===== src/rtl/free_list_bank_if.sv =====
// Rename-stage free-list bank bus: push (reclaim) side, pop (rename) side and status.
interface free_list_bank_if #(
  parameter int unsigned PR_COUNT   = 128,
  parameter int unsigned BANK_COUNT = 4
);
  localparam int unsigned LOG_PR_COUNT = $clog2(PR_COUNT);
  localparam int unsigned LENGTH       = PR_COUNT / BANK_COUNT;
  localparam int unsigned PTR_W        = $clog2(LENGTH) + 1;

  logic                    enq_valid;
  logic [LOG_PR_COUNT-1:0] enq_PR_tag;
  logic                    deq_valid;
  logic [LOG_PR_COUNT-1:0] deq_PR_tag;
  logic                    deq_ready;
  logic [PTR_W-1:0]        count;
  logic                    below_lower;
  logic                    above_upper;
  logic                    err_overflow;
  logic                    err_bank;

  modport master (
    output enq_valid, enq_PR_tag, deq_ready,
    input  deq_valid, deq_PR_tag, count, below_lower, above_upper, err_overflow, err_bank
  );

  modport slave (
    input  enq_valid, enq_PR_tag, deq_ready,
    output deq_valid, deq_PR_tag, count, below_lower, above_upper, err_overflow, err_bank
  );
endinterface


===== src/rtl/free_list_bank.sv =====
// One bank of the PRF free list: circular FIFO of free PR tags with watermarks and sticky errors.
// Optional same-cycle empty-bank bypass enabled by defining FREE_LIST_BANK_BYPASS_EN.
module free_list_bank #(
  parameter int unsigned PR_COUNT        = 128,
  parameter int unsigned AR_COUNT        = 32,
  parameter int unsigned BANK_COUNT      = 4,
  parameter int unsigned BANK_INDEX      = 0,
  parameter int unsigned LENGTH          = PR_COUNT / BANK_COUNT,
  parameter int unsigned LOWER_THRESHOLD = 8,
  parameter int unsigned UPPER_THRESHOLD = 24
) (
  input  logic CLK,
  input  logic nRST,
  free_list_bank_if.slave bus
);
  localparam int unsigned LOG_PR_COUNT   = $clog2(PR_COUNT);
  localparam int unsigned LOG_BANK_COUNT = $clog2(BANK_COUNT);
  localparam int unsigned PTR_W          = $clog2(LENGTH) + 1;
  localparam int unsigned IDX_W          = PTR_W - 1;
  localparam int unsigned RESET_COUNT    = (PR_COUNT - AR_COUNT) / BANK_COUNT;
  // Smallest PR owned by this bank that is not architecturally mapped at reset
  localparam int unsigned FIRST_PR =
    ((AR_COUNT + BANK_COUNT - 1 - BANK_INDEX) / BANK_COUNT) * BANK_COUNT + BANK_INDEX;

  logic [LOG_PR_COUNT-1:0] r_mem [LENGTH];
  logic [PTR_W-1:0]        r_head;
  logic [PTR_W-1:0]        r_tail;
  logic [PTR_W-1:0]        r_count;
  logic                    r_err_overflow;
  logic                    r_err_bank;

  logic             w_empty;
  logic             w_full;
  logic             w_full_post;
  logic             w_tag_ok;
  logic             w_pop;
  logic             w_push;
  logic             w_byp_avail;
  logic             w_bypass;
  logic [IDX_W-1:0] w_head_idx;
  logic [IDX_W-1:0] w_tail_idx;

  assign w_head_idx = r_head[IDX_W-1:0];
  assign w_tail_idx = r_tail[IDX_W-1:0];
  assign w_empty    = (r_head == r_tail);
  assign w_full     = (w_head_idx == w_tail_idx) && (r_head[IDX_W] != r_tail[IDX_W]);
  assign w_tag_ok   = (bus.enq_PR_tag[LOG_BANK_COUNT-1:0] == LOG_BANK_COUNT'(BANK_INDEX));

`ifdef FREE_LIST_BANK_BYPASS_EN
  // Empty bank forwards a legal incoming tag straight to the rename port
  assign w_byp_avail = w_empty && bus.enq_valid && w_tag_ok;
  assign w_bypass    = w_byp_avail && bus.deq_ready;
`else
  assign w_byp_avail = 1'b0;
  assign w_bypass    = 1'b0;
`endif

  assign w_pop       = !w_empty && bus.deq_ready;
  // A pop in the same cycle frees a slot for the push
  assign w_full_post = w_full && !w_pop;
  assign w_push      = bus.enq_valid && w_tag_ok && !w_full_post && !w_bypass;

  assign bus.deq_valid    = !w_empty || w_byp_avail;
  assign bus.deq_PR_tag   = w_byp_avail ? bus.enq_PR_tag : r_mem[w_head_idx];
  assign bus.count        = r_count;
  assign bus.below_lower  = (32'(r_count) < LOWER_THRESHOLD);
  assign bus.above_upper  = (32'(r_count) > UPPER_THRESHOLD);
  assign bus.err_overflow = r_err_overflow;
  assign bus.err_bank     = r_err_bank;

  // Tag storage; reset image is the bank's unmapped PRs in ascending order
  always_ff @(posedge CLK or negedge nRST) begin
    if (!nRST) begin
      for (int i = 0; i < int'(LENGTH); i++) begin
        r_mem[i] <= (i < int'(RESET_COUNT)) ?
                    LOG_PR_COUNT'(FIRST_PR + 32'(i) * BANK_COUNT) : '0;
      end
    end else if (w_push) begin
      r_mem[w_tail_idx] <= bus.enq_PR_tag;
    end
  end

  // Pointers, occupancy and sticky error flags
  always_ff @(posedge CLK or negedge nRST) begin
    if (!nRST) begin
      r_head         <= '0;
      r_tail         <= PTR_W'(RESET_COUNT);
      r_count        <= PTR_W'(RESET_COUNT);
      r_err_overflow <= 1'b0;
      r_err_bank     <= 1'b0;
    end else begin
      if (w_pop) begin
        r_head <= r_head + PTR_W'(1);
      end
      if (w_push) begin
        r_tail <= r_tail + PTR_W'(1);
      end
      if (w_push && !w_pop) begin
        r_count <= r_count + PTR_W'(1);
      end else if (w_pop && !w_push) begin
        r_count <= r_count - PTR_W'(1);
      end
      if (bus.enq_valid && w_full_post) begin
        r_err_overflow <= 1'b1;
      end
      if (bus.enq_valid && !w_tag_ok) begin
        r_err_bank <= 1'b1;
      end
    end
  end
endmodule


===== src/flat_wrapper.sv =====
// flat-port wrapper written by rule: the top's interface ports become plain ports
module free_list_bank_flat 
#(
  parameter int unsigned PR_COUNT        = 128,
  parameter int unsigned AR_COUNT        = 32,
  parameter int unsigned BANK_COUNT      = 4,
  parameter int unsigned BANK_INDEX      = 0,
  parameter int unsigned LENGTH          = PR_COUNT / BANK_COUNT,
  parameter int unsigned LOWER_THRESHOLD = 8,
  parameter int unsigned UPPER_THRESHOLD = 24
)
  (CLK, nRST, bus_enq_valid, bus_enq_PR_tag, bus_deq_ready, bus_deq_valid, bus_deq_PR_tag, bus_count, bus_below_lower, bus_above_upper, bus_err_overflow, bus_err_bank);
  free_list_bank_if #(.PR_COUNT(PR_COUNT), .BANK_COUNT(BANK_COUNT)) bus_i ();
  input  logic CLK;
  input  logic nRST;
  input wire logic [$bits(bus_i.enq_valid)-1:0] bus_enq_valid;
  input wire logic [$bits(bus_i.enq_PR_tag)-1:0] bus_enq_PR_tag;
  input wire logic [$bits(bus_i.deq_ready)-1:0] bus_deq_ready;
  output wire logic [$bits(bus_i.deq_valid)-1:0] bus_deq_valid;
  output wire logic [$bits(bus_i.deq_PR_tag)-1:0] bus_deq_PR_tag;
  output wire logic [$bits(bus_i.count)-1:0] bus_count;
  output wire logic [$bits(bus_i.below_lower)-1:0] bus_below_lower;
  output wire logic [$bits(bus_i.above_upper)-1:0] bus_above_upper;
  output wire logic [$bits(bus_i.err_overflow)-1:0] bus_err_overflow;
  output wire logic [$bits(bus_i.err_bank)-1:0] bus_err_bank;
  assign bus_i.enq_valid = bus_enq_valid;
  assign bus_i.enq_PR_tag = bus_enq_PR_tag;
  assign bus_i.deq_ready = bus_deq_ready;
  assign bus_deq_valid = bus_i.deq_valid;
  assign bus_deq_PR_tag = bus_i.deq_PR_tag;
  assign bus_count = bus_i.count;
  assign bus_below_lower = bus_i.below_lower;
  assign bus_above_upper = bus_i.above_upper;
  assign bus_err_overflow = bus_i.err_overflow;
  assign bus_err_bank = bus_i.err_bank;
  free_list_bank #(.PR_COUNT(PR_COUNT), .AR_COUNT(AR_COUNT), .BANK_COUNT(BANK_COUNT), .BANK_INDEX(BANK_INDEX), .LENGTH(LENGTH), .LOWER_THRESHOLD(LOWER_THRESHOLD), .UPPER_THRESHOLD(UPPER_THRESHOLD)) u_core (.CLK(CLK), .nRST(nRST), .bus(bus_i));
endmodule

===== config.mk =====
export PLATFORM = asap7
export DESIGN_NAME = free_list_bank_flat
export DESIGN_NICKNAME = d
export VERILOG_FILES = /design/src/rtl/free_list_bank_if.sv /design/src/rtl/free_list_bank.sv /design/src/flat_wrapper.sv
export SDC_FILE = /design/constraint.sdc
export NUM_CORES = 1
export LEC_CHECK = 0
export ABC_AREA = 1
export BUFFER_PORTS_ARGS = -buffer_cell BUFx4_ASAP7_75t_R
export CAP_MARGIN = 0
export CORE_AREA = 0.5 0.5 25.5 25.7
export CORNER = TC
export DETAILED_ROUTE_END_ITERATION = 6
export DIE_AREA = 0 0 26 26.2
export HOLD_SLACK_MARGIN = 2.0
export PLACE_DENSITY = 0.43
export SLEW_MARGIN = 20
export SYNTH_ARGS = -nofsm -noshare
export SYNTH_HDL_FRONTEND = slang
export SYNTH_SLANG_ARGS = --single-unit

===== constraint.sdc =====
# times in ps, capacitances in fF
create_clock -name CLK -period 430 [get_ports CLK]
set_input_delay 21.5 -clock CLK [delete_from_list [all_inputs] [get_ports CLK]]
set_output_delay 21.5 -clock CLK [all_outputs]
set_load 2 [all_outputs]

==> metrics.md, run 1 <==
| Metric | Value |
|---|---|
| GR Overflow Total | `0` |
| Via count | `13000` |
| Final ANT Viol Nets | `0` |
| Die Height | `26.2 µm` |
| Final cycle utilization of the critical path | `1.03` |
| Crit Path Category | `flip-flop to primary output` |
| Min-delay src | `bus_enq_PR_tag[5]` |
| RR Startpoint | `u_core.r_head[0]` |
| Distinct cell type count after synthesis | `34` |
| Fillers | `3056` |
| GPL Wtd Cong | `0.551` |
| Placed Area | `201 µm²` |
| Clk slew on worst S/H paths | `18 ps` |
| Startpoint Class | `flip-flop` |
| Drt pass-1 iters | `4` |
| Register area share after synthesis | `0.498` |
| Clock root cell | `BUFx8` |
| Worst Setup End Kind | `primary output` |
| M4 Resource Use GR | `0.0115` |
| Synth-to-layout area growth | `15.5%` |
| Unrepaired setup endpoints after global routing | `true` |
| Class of the worst hold path | `primary input to flip-flop` |
| Final Instance Area | `214 µm²` |
| Final nets | `1603` |
| Max-cap violation count | `0` |
| Mean Syn Cell Area | `0.141 µm²` |
| Worst EP required | `409 ps` |
| Critical path origin | `u_core.r_head[0]` |
| Final TNS setup | `-38.4 ps` |
| Commonest cells after routing, fill and taps aside | `244 x DFFASRHQNx1, 244 x TIEHIx1, 197 x AO21x1, 193 x INVx1, 151 x NOR2x1` |
| Slew HR | `0.508` |
| Site row count | `93` |
| Global-route M3 utilization | `0.185` |
| Setup WS post-layout | `-13.4 ps` |
| Pleak | `150 nW` |
| Highest clock rate | `2.26 GHz` |
| Max IR drop VDD | `3.30 mV` |
| Share of layout cells above drive strength 1 | `0.228` |
| Fin. Hold Viols | `0` |
| Arrival @ worst endpoint | `422 ps` |
| Total GRT Usage | `0.0906` |
| Worst-Skew Late Latency | `87 ps` |
| CTS H-tree lvls | `1` |
| Setup Viol. Count Final | `6` |
| # DRC | `0` |
| M2 Usage GRT | `0.235` |
| CORE AREA | `626 µm²` |
| I/O Pins | `29` |
| Hpwl dp | `3100 µm` |
| Violated checks | `setup timing` |
| Routed wire length | `5190 µm` |
| Synth Cell Area | `186 µm²` |
| Global-route wire length before repair | `7340 µm` |
| Status | `complete, but fails checks` |
| Ys Warns | `1` |
| Layout Skew | `7.97 ps` |
| GRT busiest layer | `M2` |
| Cell count after synthesis | `1320` |
| Yosys reg bits | `244` |
| 1st-iter DRT viols | `319` |
| Final-report max-slew violation count | `0` |
| Worst slew pin tran | `157 ps` |
| CTS sink count | `244` |
| Crit path time final | `443 ps` |
| Die ar. | `681 µm²` |
| Number of global-route vias before repair | `10900` |
| Via/cell ratio | `7.28` |
| Port Buffer Count | `28` |
| Die width | `26 µm` |
| Avg WL per Cell | `2.91 µm` |
| TritonCTS clock tree | `built` |
| Crit-path max FO | `33` |
| Worst-case clock buffer depth | `3` |
| PD cells | `13600 mW/mm²` |
| Initial Util | `0.296` |
| Total clock buffers created by CTS | `16` |
| Antenna fix cells | `0` |
| Pin count of the biggest net entering global routing | `67` |
## through the flow
| stage | total power [W] | worst slack (ps) | std cells | utilization | hold WS, ps |
|---|---|---|---|---|---|
| final | 0.00292 | -13.4 | 1785 | 0.342 | 8.78 |
| after global routing | 0.00303 | -27.3 | 1785 | 0.342 | 3.82 |
| after CTS | 0.00291 | -7.52 | 1780 | 0.338 | 2.59 |
| after detailed placement | 0.00225 | 31.9 | 1718 | 0.321 | 40.3 |
| after global placement | 0.00226 | 24.4 | 1718 | 0.321 | 40.6 |
| after floorplan | 0.00196 | 56.7 | 1563 | - | -5.17 |
## worst paths after layout
kind                                endpoint  slack [ps]  cells after the start
min reg2reg                 u_core.r_mem[36]          54                      1
min in group asynchronous   u_core.r_mem[16]          10                      5
min                        u_core.r_mem[194]           9                      3
max in group asynchronous  u_core.r_mem[167]         305                      7
max reg2reg                u_core.r_mem[208]          10                     11
max                        bus_deq_PR_tag[3]         -13                     10
## layer usage
metal  vias to the layer above  part of all wire  wire (µm)
M7                           -                 0          0
M2                        7840              0.44       2290
M6                           0                 0          0
M1                        4540                 -          -
M4                          51             0.055        285
M5                           0             0.013         67
M3                         560              0.49       2550
## synthesized netlist by cell type (all sizes together)
library cell  count  share of area
AOI221            1         0.0011
XNOR2             7         0.0063
NAND3             2         0.0024
OA211             5         0.0031
AND2             46          0.022
TIEHI             1        0.00024
AO32              1        0.00063
NOR2            157          0.074
XOR2             17          0.015
INV             201          0.048
FA                1         0.0011
OAI21            16          0.010
AOI21            23          0.014
NAND2            83          0.040
AND3             47          0.022
OR3               5         0.0024
AO21            202          0.096
OA21            110          0.060
BUF              93          0.039
OR2               4         0.0019
AO221            51          0.040
DFFASRHQN       244           0.50
OAI22             1        0.00079
AOI22             1        0.00079
OA22              1        0.00079
## area by class of cell
cell class,count,area (µm²),area share
Multi-Input combinational cell,781,78.6,0.367
Tap cell,186,5.42,0.0253
Sequential cell,244,92.5,0.431
Clock inverter,1,0.0875,0.000408
Inverter,201,9.03,0.0421
Timing Repair Buffer,103,11.6,0.0543
Clock buffer,25,6.40,0.0299
Tie cell,244,10.7,0.0498
## cell families after synthesis
kind of cell | count (synthesis) | share of synthesized area
adders and majority gates | 1 | 0.00110
DFF | 244 | 0.498
and+or+nand+nor | 344 | 0.165
xor gates and xnor gates | 24 | 0.0210
other | 1 | 0.000236
AOI/OAI and AO/OA | 412 | 0.228
buffers and inverters | 294 | 0.0867
## power by group
part	internal (W)	switching, W	total, W
sequential	0.000772	0.000100	0.000872
combinational	0.000699	0.000793	0.00149
clock	0.000310	0.000249	0.000559
total	0.00178	0.00114	0.00292
## flip-flops by register name, indices dropped and copies added, names as in the netlist
signal	flops
u_core.bus.count	6
u_core.r_mem	224
u_core.r_head	6
u_core.bus.err_overflow	1
u_core.bus.err_bank	1
u_core.r_tail	6
## worst max-delay path: stages, from the launching register on
cell and delay, ps:
DFFASRHQNx1 66, BUFx10 32, INVx8 13, BUFx16f 24
OA21x2 34, OA21x2 22, OA21x2 22, OA21x2 25
OA21x2 23, AO21x1 22, BUFx4f 22
## timing repair
item                       4_1_cts  5_1_grt
resized for setup               47       35
hold buffers                    22        1
gates cloned                     7        1
setup buffers                    7        1
hold endpoints to repair       152        1
setup endpoints to repair        7       63
pin swaps                       11       13
Power figures use the tool's default switching activity.
==> run 2, diff against run 1 <==
--- a/config.mk
+++ b/config.mk
@@ -8,12 +8,12 @@
 export ABC_AREA = 1
 export BUFFER_PORTS_ARGS = -buffer_cell BUFx4_ASAP7_75t_R
 export CAP_MARGIN = 0
-export CORE_AREA = 0.5 0.5 25.5 25.7
+export CORE_AREA = 0.5 0.5 32.8 20.1
 export CORNER = TC
 export DETAILED_ROUTE_END_ITERATION = 6
-export DIE_AREA = 0 0 26 26.2
+export DIE_AREA = 0 0 33.3 20.6
 export HOLD_SLACK_MARGIN = 2.0
-export PLACE_DENSITY = 0.43
+export PLACE_DENSITY = 0.45
 export SLEW_MARGIN = 20
 export SYNTH_ARGS = -nofsm -noshare
 export SYNTH_HDL_FRONTEND = slang
==> constraint.sdc (replaced) <==
# times in ps, capacitances in fF
create_clock -name CLK -period 370 [get_ports CLK]
set_input_delay 18.5 -clock CLK [delete_from_list [all_inputs] [get_ports CLK]]
set_output_delay 18.5 -clock CLK [all_outputs]
set_load 2 [all_outputs]
==> metrics.md, run 2 (synthesis results as in run 1) <==
| Metric | Value |
|---|---|
| Violated checks | `setup timing` |
| Via/cell ratio | `7.55 (+3.8%)` |
| Critical path origin | `u_core.r_head[0]` |
| Max reg flops | `224 (unchanged)` |
| Fin. Hold Viols | `0 (unchanged)` |
| Status | `complete, but fails checks` |
| Most flops, register | `u_core.r_mem` |
| 1st-iter DRT viols | `372 (+17%)` |
| Clock root cell | `BUFx8` |
| Crit Path Category | `flip-flop to primary output` |
| Total GRT Usage | `0.0916 (+0.000959)` |
| Worst hold slack | `5.53 ps (-3.25 ps)` |
| GPL Wtd Cong | `0.574 (+4.2%)` |
| Largest stage delay, worst path | `65 ps (about the same)` |
| Worst path most repeated cell | `BUFx6f` |
| Number of global-route vias before repair | `11100 (+2.2%)` |
| Initial Util | `0.296 (about the same)` |
| Site row count | `72 (-23%)` |
| Worst-Skew Late Latency | `86 ps (about the same)` |
| Max IR drop VDD | `6.31 mV (+91%)` |
| Worst-case clock buffer depth | `3 (unchanged)` |
| # DRC | `0 (unchanged)` |
| Pleak | `160 nW (+6.4%)` |
| Setup Viol. Count Final | `8 (+2)` |
| Routed wire length | `5670 µm (+9.2%)` |
| Post-Place Setup Slack | `2.23 ps (-29.7 ps)` |
| Die Height | `20.6 µm (-21%)` |
| Final nets | `1663 (+3.7%)` |
| Port Buffer Count | `28 (unchanged)` |
| TritonCTS clock tree | `built` |
| Total clock buffers created by CTS | `15 (-1)` |
| Share of layout cells above drive strength 1 | `0.245 (+0.0172)` |
| Drt pass-1 iters | `4 (unchanged)` |
| CORE AREA | `627 µm² (about the same)` |
| Synth-to-layout area growth | `18.8%` |
| Die ar. | `686 µm² (+0.70%)` |
| Final-report max-slew violation count | `0 (unchanged)` |
| Crit-path max FO | `6 (-82%)` |
| Die width | `33.3 µm (+28%)` |
| Antenna fix cells | `0 (unchanged)` |
| I/O Pins | `29 (unchanged)` |
| Final ANT Viol Nets | `0 (unchanged)` |
| CTS sink count | `244 (unchanged)` |
| Max-cap violation count | `0 (unchanged)` |
| Pin count of the biggest net entering global routing | `68 (+1.5%)` |
| Hpwl dp | `3490 µm (+12%)` |
| Final cycle utilization of the critical path | `1.17` |
| CTS H-tree lvls | `1 (unchanged)` |
| Crit path time final | `433 ps` |
| Critical path's slowest cell | `DFFASRHQNx1` |
| Via count | `13900 (+6.9%)` |
| Avg WL per Cell | `3.08 µm (+6.0%)` |
| Worst Setup End Kind | `primary output` |
| GR Overflow Total | `0 (unchanged)` |
| Clk slew on worst S/H paths | `17 ps (about the same)` |
| Startpoint Class | `flip-flop` |
| Worst slew pin tran | `225 ps (+67.2 ps)` |
| RR Startpoint | `u_core.r_head[0]` |
| Layout Skew | `7.80 ps (-0.172 ps)` |
| Worst EP required | `352 ps (-57 ps)` |
| PD cells | `15900 mW/mm² (+17%)` |
| Commonest cells after routing, fill and taps aside | `244 x DFFASRHQNx1, 244 x TIEHIx1, 197 x AO21x1, 196 x INVx1, 148 x NOR2x1` |
| Slew HR | `0.298 (-0.210)` |
| Arrival @ worst endpoint | `414 ps (-8 ps)` |
| Class of the worst hold path | `primary input to asynchronous set/reset pin` |
| Highest clock rate | `2.31 GHz` |
| Unrepaired setup endpoints after global routing | `true` |
| Pwr Total | `0.00351 W (+20%)` |
| Cell breakdown of the critical path | `BUFx6f -> BUFx6f -> NOR2x2 -> INVx2 -> BUFx6f -> BUFx12f -> OAI21x1 -> AO221x1 -> AND3x1 -> OA21x2 -> AO21x1 -> BUFx4f` |
| Global-route wire length before repair | `7530 µm (+2.6%)` |
| Setup WS post-layout | `-62.8 ps (-49.4 ps)` |
## run 2: layer usage
| metal | wire (µm) | GRT usage |
|---|---|---|
| M7 | 0 | 0 |
| M3 | 2370 | 0.156 |
| M6 | 0 | 0 |
| M4 | 611 | 0.0228 |
| M2 | 2630 | 0.266 |
| M5 | 57 | 0.00775 |
## run 2: through the flow
step	setup TNS [ps]	std cells	cell area, µm²	util
after global placement	-2.39	1749	205	0.327
after global routing	-602	1839	221	0.352
final	-431	1839	221	0.352
after CTS	-731	1802	215	0.343
after detailed placement	0	1749	205	0.327
after floorplan	-0.978	1563	196	-
## run 2: critical path, delay by kind of cell (launching register included)
kind / cells / cell delay, ps
simple gates: 2 / 39
buf+inv: 6 / 119
compound gates: 4 / 100
flops: 1 / 65
## run 2: final cells by class
| type | count | area [µm²] |
|---|---|---|
| multi-input cells | 800 | 80.6 |
| clock inverters | 1 | 0.0875 |
| repair buffers | 145 | 17.0 |
| flip-flops and latches | 244 | 92.5 |
| well taps | 181 | 5.28 |
| fillers | 3030 | 406 |
| clock buffers | 23 | 5.53 |
| inverters | 201 | 8.89 |
| tie cells | 244 | 10.7 |
## run 2: path summary, 6_finish.rpt
check	to	slack, ps	cells past startpoint
hold reg to reg	u_core.r_mem[50]	55	1
setup / recovery	bus_deq_PR_tag[1]	-63	12
hold / removal	u_core.r_mem[185]	6	5
setup reg to reg	u_core.bus.count[4]	-3	12
max in group asynchronous	u_core.r_mem[128]	125	6
min in group CLK	u_core.r_mem[45]	7	4
## run 2: timing repair
item / 4_1_cts / 5_1_grt
pin swaps: 17 / 42
hold buffers: 20 / 0
gates cloned: 4 / 22
setup buffers: 5 / 15
resized for setup: 38 / 47
hold endpoints to repair: 231 / 0
setup endpoints to repair: 9 / 156
## run 2: where the power goes
part / switching, W / internal (W) / total [W]
Sequential: 0.000121 / 0.000896 / 0.00102
Clock: 0.000283 / 0.000310 / 0.000593
Combinational: 0.000988 / 0.000912 / 0.00190
Total: 0.00139 / 0.00212 / 0.00351
==> run 3, diff against run 2 <==
--- a/config.mk
+++ b/config.mk
@@ -8,12 +8,12 @@
 export ABC_AREA = 1
 export BUFFER_PORTS_ARGS = -buffer_cell BUFx4_ASAP7_75t_R
 export CAP_MARGIN = 0
-export CORE_AREA = 0.5 0.5 32.8 20.1
+export CORE_AREA = 0.5 0.5 22.8 14.1
 export CORNER = TC
 export DETAILED_ROUTE_END_ITERATION = 6
-export DIE_AREA = 0 0 33.3 20.6
+export DIE_AREA = 0 0 23.3 14.6
 export HOLD_SLACK_MARGIN = 2.0
-export PLACE_DENSITY = 0.45
+export PLACE_DENSITY = 0.79
 export SLEW_MARGIN = 20
 export SYNTH_ARGS = -nofsm -noshare
 export SYNTH_HDL_FRONTEND = slang
==> constraint.sdc (replaced) <==
# times in ps, capacitances in fF
create_clock -name CLK -period 410 [get_ports CLK]
set_input_delay 20.5 -clock CLK [delete_from_list [all_inputs] [get_ports CLK]]
set_output_delay 20.5 -clock CLK [all_outputs]
set_load 2 [all_outputs]
==> metrics.md, run 3 (synthesis results as in run 1) <==
| Metric | Value |
|---|---|
| Unrepaired setup endpoints after global routing | `true` |
| Arrival @ worst endpoint | `404 ps (-10 ps)` |
| Final nets | `1603 (-3.6%)` |
| Clk slew on worst S/H paths | `18 ps (about the same)` |
| Logic pwr share | `0.518 (-0.023)` |
| Max-cap violation count | `0 (unchanged)` |
| Crit path time final | `425 ps` |
| Initial Util | `0.618 (+0.322)` |
| Max IR drop VDD | `6.52 mV (+3.3%)` |
| Status | `complete, but fails checks` |
| Final cycle utilization of the critical path | `1.04` |
| Setup WS post-layout | `-14.7 ps (+48.1 ps)` |
| Startpoint Class | `flip-flop` |
| Commonest cells after routing, fill and taps aside | `244 x DFFASRHQNx1, 244 x TIEHIx1, 197 x AO21x1, 194 x INVx1, 154 x NOR2x1` |
| Critical path's slowest cell | `DFFASRHQNx1` |
| Total internal power | `0.00178 W (-16%)` |
| Global-route wire length before repair | `6530 µm (-13%)` |
| PD cells | `14000 mW/mm² (-12%)` |
| CORE AREA | `300 µm² (-52%)` |
| CTS H-tree lvls | `1 (unchanged)` |
| CTS sink count | `244 (unchanged)` |
| Hpwl dp | `2690 µm (-23%)` |
| Number of global-route vias before repair | `11200 (+0.60%)` |
| Routed length on M3 | `2030 µm (-14%)` |
| Final Instance Area | `210 µm² (-4.8%)` |
| Placed Area | `198 µm² (-3.3%)` |
| Antenna fix cells | `0 (unchanged)` |
| Clock power share | `0.169 (about the same)` |
| Largest stage delay, worst path | `64 ps (about the same)` |
| Final-report max-slew violation count | `0 (unchanged)` |
| Sw Pwr | `0.00115 W (-17%)` |
| Worst path most repeated cell | `AO21x1` |
| Port Buffer Count | `28 (unchanged)` |
| Die Height | `14.6 µm (-29%)` |
| Class of the worst hold path | `primary input to flip-flop` |
| # DRC | `0 (unchanged)` |
| Drt pass-1 iters | `4 (unchanged)` |
| GR Overflow Total | `0 (unchanged)` |
| Routed wire length | `4450 µm (-21%)` |
| Via/cell ratio | `7.81 (+3.5%)` |
| Worst EP required | `390 ps (+38 ps)` |
| 1st-iter DRT viols | `464 (+25%)` |
| M2 wire length | `1430 µm (-46%)` |
| Final ANT Viol Nets | `0 (unchanged)` |
| Slew HR | `0.464 (+0.167)` |
| Die ar. | `340 µm² (-50%)` |
| Cell breakdown of the critical path | `BUFx6f -> BUFx12f -> NOR2x1 -> AO21x1 -> AO221x1 -> AND3x1 -> OA21x2 -> AO21x1 -> BUFx4` |
| Clock root cell | `BUFx8` |
| Worst slew pin tran | `171 ps (-53.3 ps)` |
| Total GRT Usage | `0.159 (+0.0671)` |
| Fillers | `1585 (-48%)` |
| Die width | `23.3 µm (-30%)` |
| Via count | `13300 (-4.5%)` |
| Net Sw Frac | `0.393 (-0.00353)` |
| Pleak | `147 nW (-8.1%)` |
| Layout Skew | `6.98 ps (-0.822 ps)` |
| Site row count | `50 (-31%)` |
| Final Non-Filler Cells | `1698 (-7.7%)` |
| Pin count of the biggest net entering global routing | `69 (+1.5%)` |
| Worst-Skew Late Latency | `83 ps (-2 ps)` |
| Avg WL per Cell | `2.62 µm (-15%)` |
| DP Cell Count | `1631 (-6.7%)` |
| Fin. Hold Viols | `0 (unchanged)` |
| Worst-case clock buffer depth | `3 (unchanged)` |
| TritonCTS clock tree | `built` |
| Share of layout cells above drive strength 1 | `0.219 (-0.0265)` |
| Violated checks | `setup timing` |
| Crit-path max FO | `55 (+49)` |
| GPL Wtd Cong | `0.585 (+2.0%)` |
| Synth-to-layout area growth | `13.1%` |
| Total clock buffers created by CTS | `14 (-1)` |
| Max reg flops | `224 (unchanged)` |
| Highest clock rate | `2.35 GHz` |
| Crit Path Category | `flip-flop to primary output` |
| Worst Setup End Kind | `primary output` |
| Setup Viol. Count Final | `15 (+7)` |
| I/O Pins | `29 (unchanged)` |
| Reg power frac | `0.313 (+0.023)` |
| Most flops, register | `u_core.r_mem` |
| M4 routed WL | `933 µm (+53%)` |
run 3: changes by cell type in the layout (fill, tap and decap cells not counted), sizes merged:
cell | before | now
BUF | 168 | 120
NAND2 | 101 | 90
OR3 | 6 | 5
run 3: path summary, 6_finish.rpt:
path / cells after the start / start / to / slack [ps]
hold / removal: 4 / bus_enq_PR_tag[2] / u_core.r_mem[198] / 4
min in group asynchronous: 5 / nRST / u_core.r_mem[17] / 7
hold reg to reg: 1 / u_core.r_mem[15] / u_core.r_mem[15] / 55
setup reg to reg: 12 / u_core.r_head[1] / u_core.r_mem[69] / -6
setup / recovery: 9 / u_core.r_head[0] / bus_deq_PR_tag[4] / -15
max in group asynchronous: 5 / nRST / u_core.bus.count[3] / 299
run 3: repair_timing:
item                                   4_1_cts  5_1_grt
pin swaps                                    8       17
setup buffers                                7        1
endpoints found under the hold margin      146        0
setup endpoints to repair                    7      152
hold buffers                                22        0
cloned                                       7        7
run 3: routing by layer:
layer	part of all wire	vias to the layer above	track usage
M2	0.32	7312	0.418
M7	0	-	0
M6	0	0	0
M4	0.21	78	0.0606
M3	0.46	1329	0.294
M5	0.013	0	0.0141
M1	-	4547	-
run 3: worst max-delay path, delay by kind of cell, from the launching register on:
kind	cells	cell delay (ps)
DFF	1	64
buffers and inverters	3	84
and+or+nand+nor	2	43
AOI/OAI and AO/OA	4	105
run 3: power groups by stage:
stage	Clock [W]	Combinational, W	Sequential [W]
global placement	0	0.00136	0.000928
detailed placement	0	0.00138	0.000930
global route	0.000514	0.00156	0.000925
floorplan	0	0.00113	0.000920
CTS	0.000494	0.00148	0.000917
finish	0.000495	0.00152	0.000916
run 3: final cells by class:
class / instances / area (µm²) / share of cell area
Inverter: 201 / 8.94 / 0.0426
Tap cell: 100 / 2.92 / 0.0139
Clock inverter: 1 / 0.0875 / 0.000417
Sequential cell: 244 / 92.5 / 0.441
Tie cell: 244 / 10.7 / 0.0509
Timing Repair Buffer: 98 / 10.7 / 0.0509
Clock buffer: 22 / 5.09 / 0.0242
Multi-Input combinational cell: 788 / 79.0 / 0.376
run 3: metrics by stage:
step	worst slack [ps]	power (W)	hold slack [ps]	setup TNS, ps	util
4_1_cts	-7.15	0.00289	2.36	-93.2	0.692
6_report	-14.7	0.00293	4.15	-77.3	0.699
3_3_place_gp	33.1	0.00229	41.7	0	0.660
2_1_floorplan	36.7	0.00205	-6.17	0	-
3_5_place_dp	26.0	0.00231	38.7	0	0.660
5_1_grt	-21.9	0.00300	2.37	-311	0.699
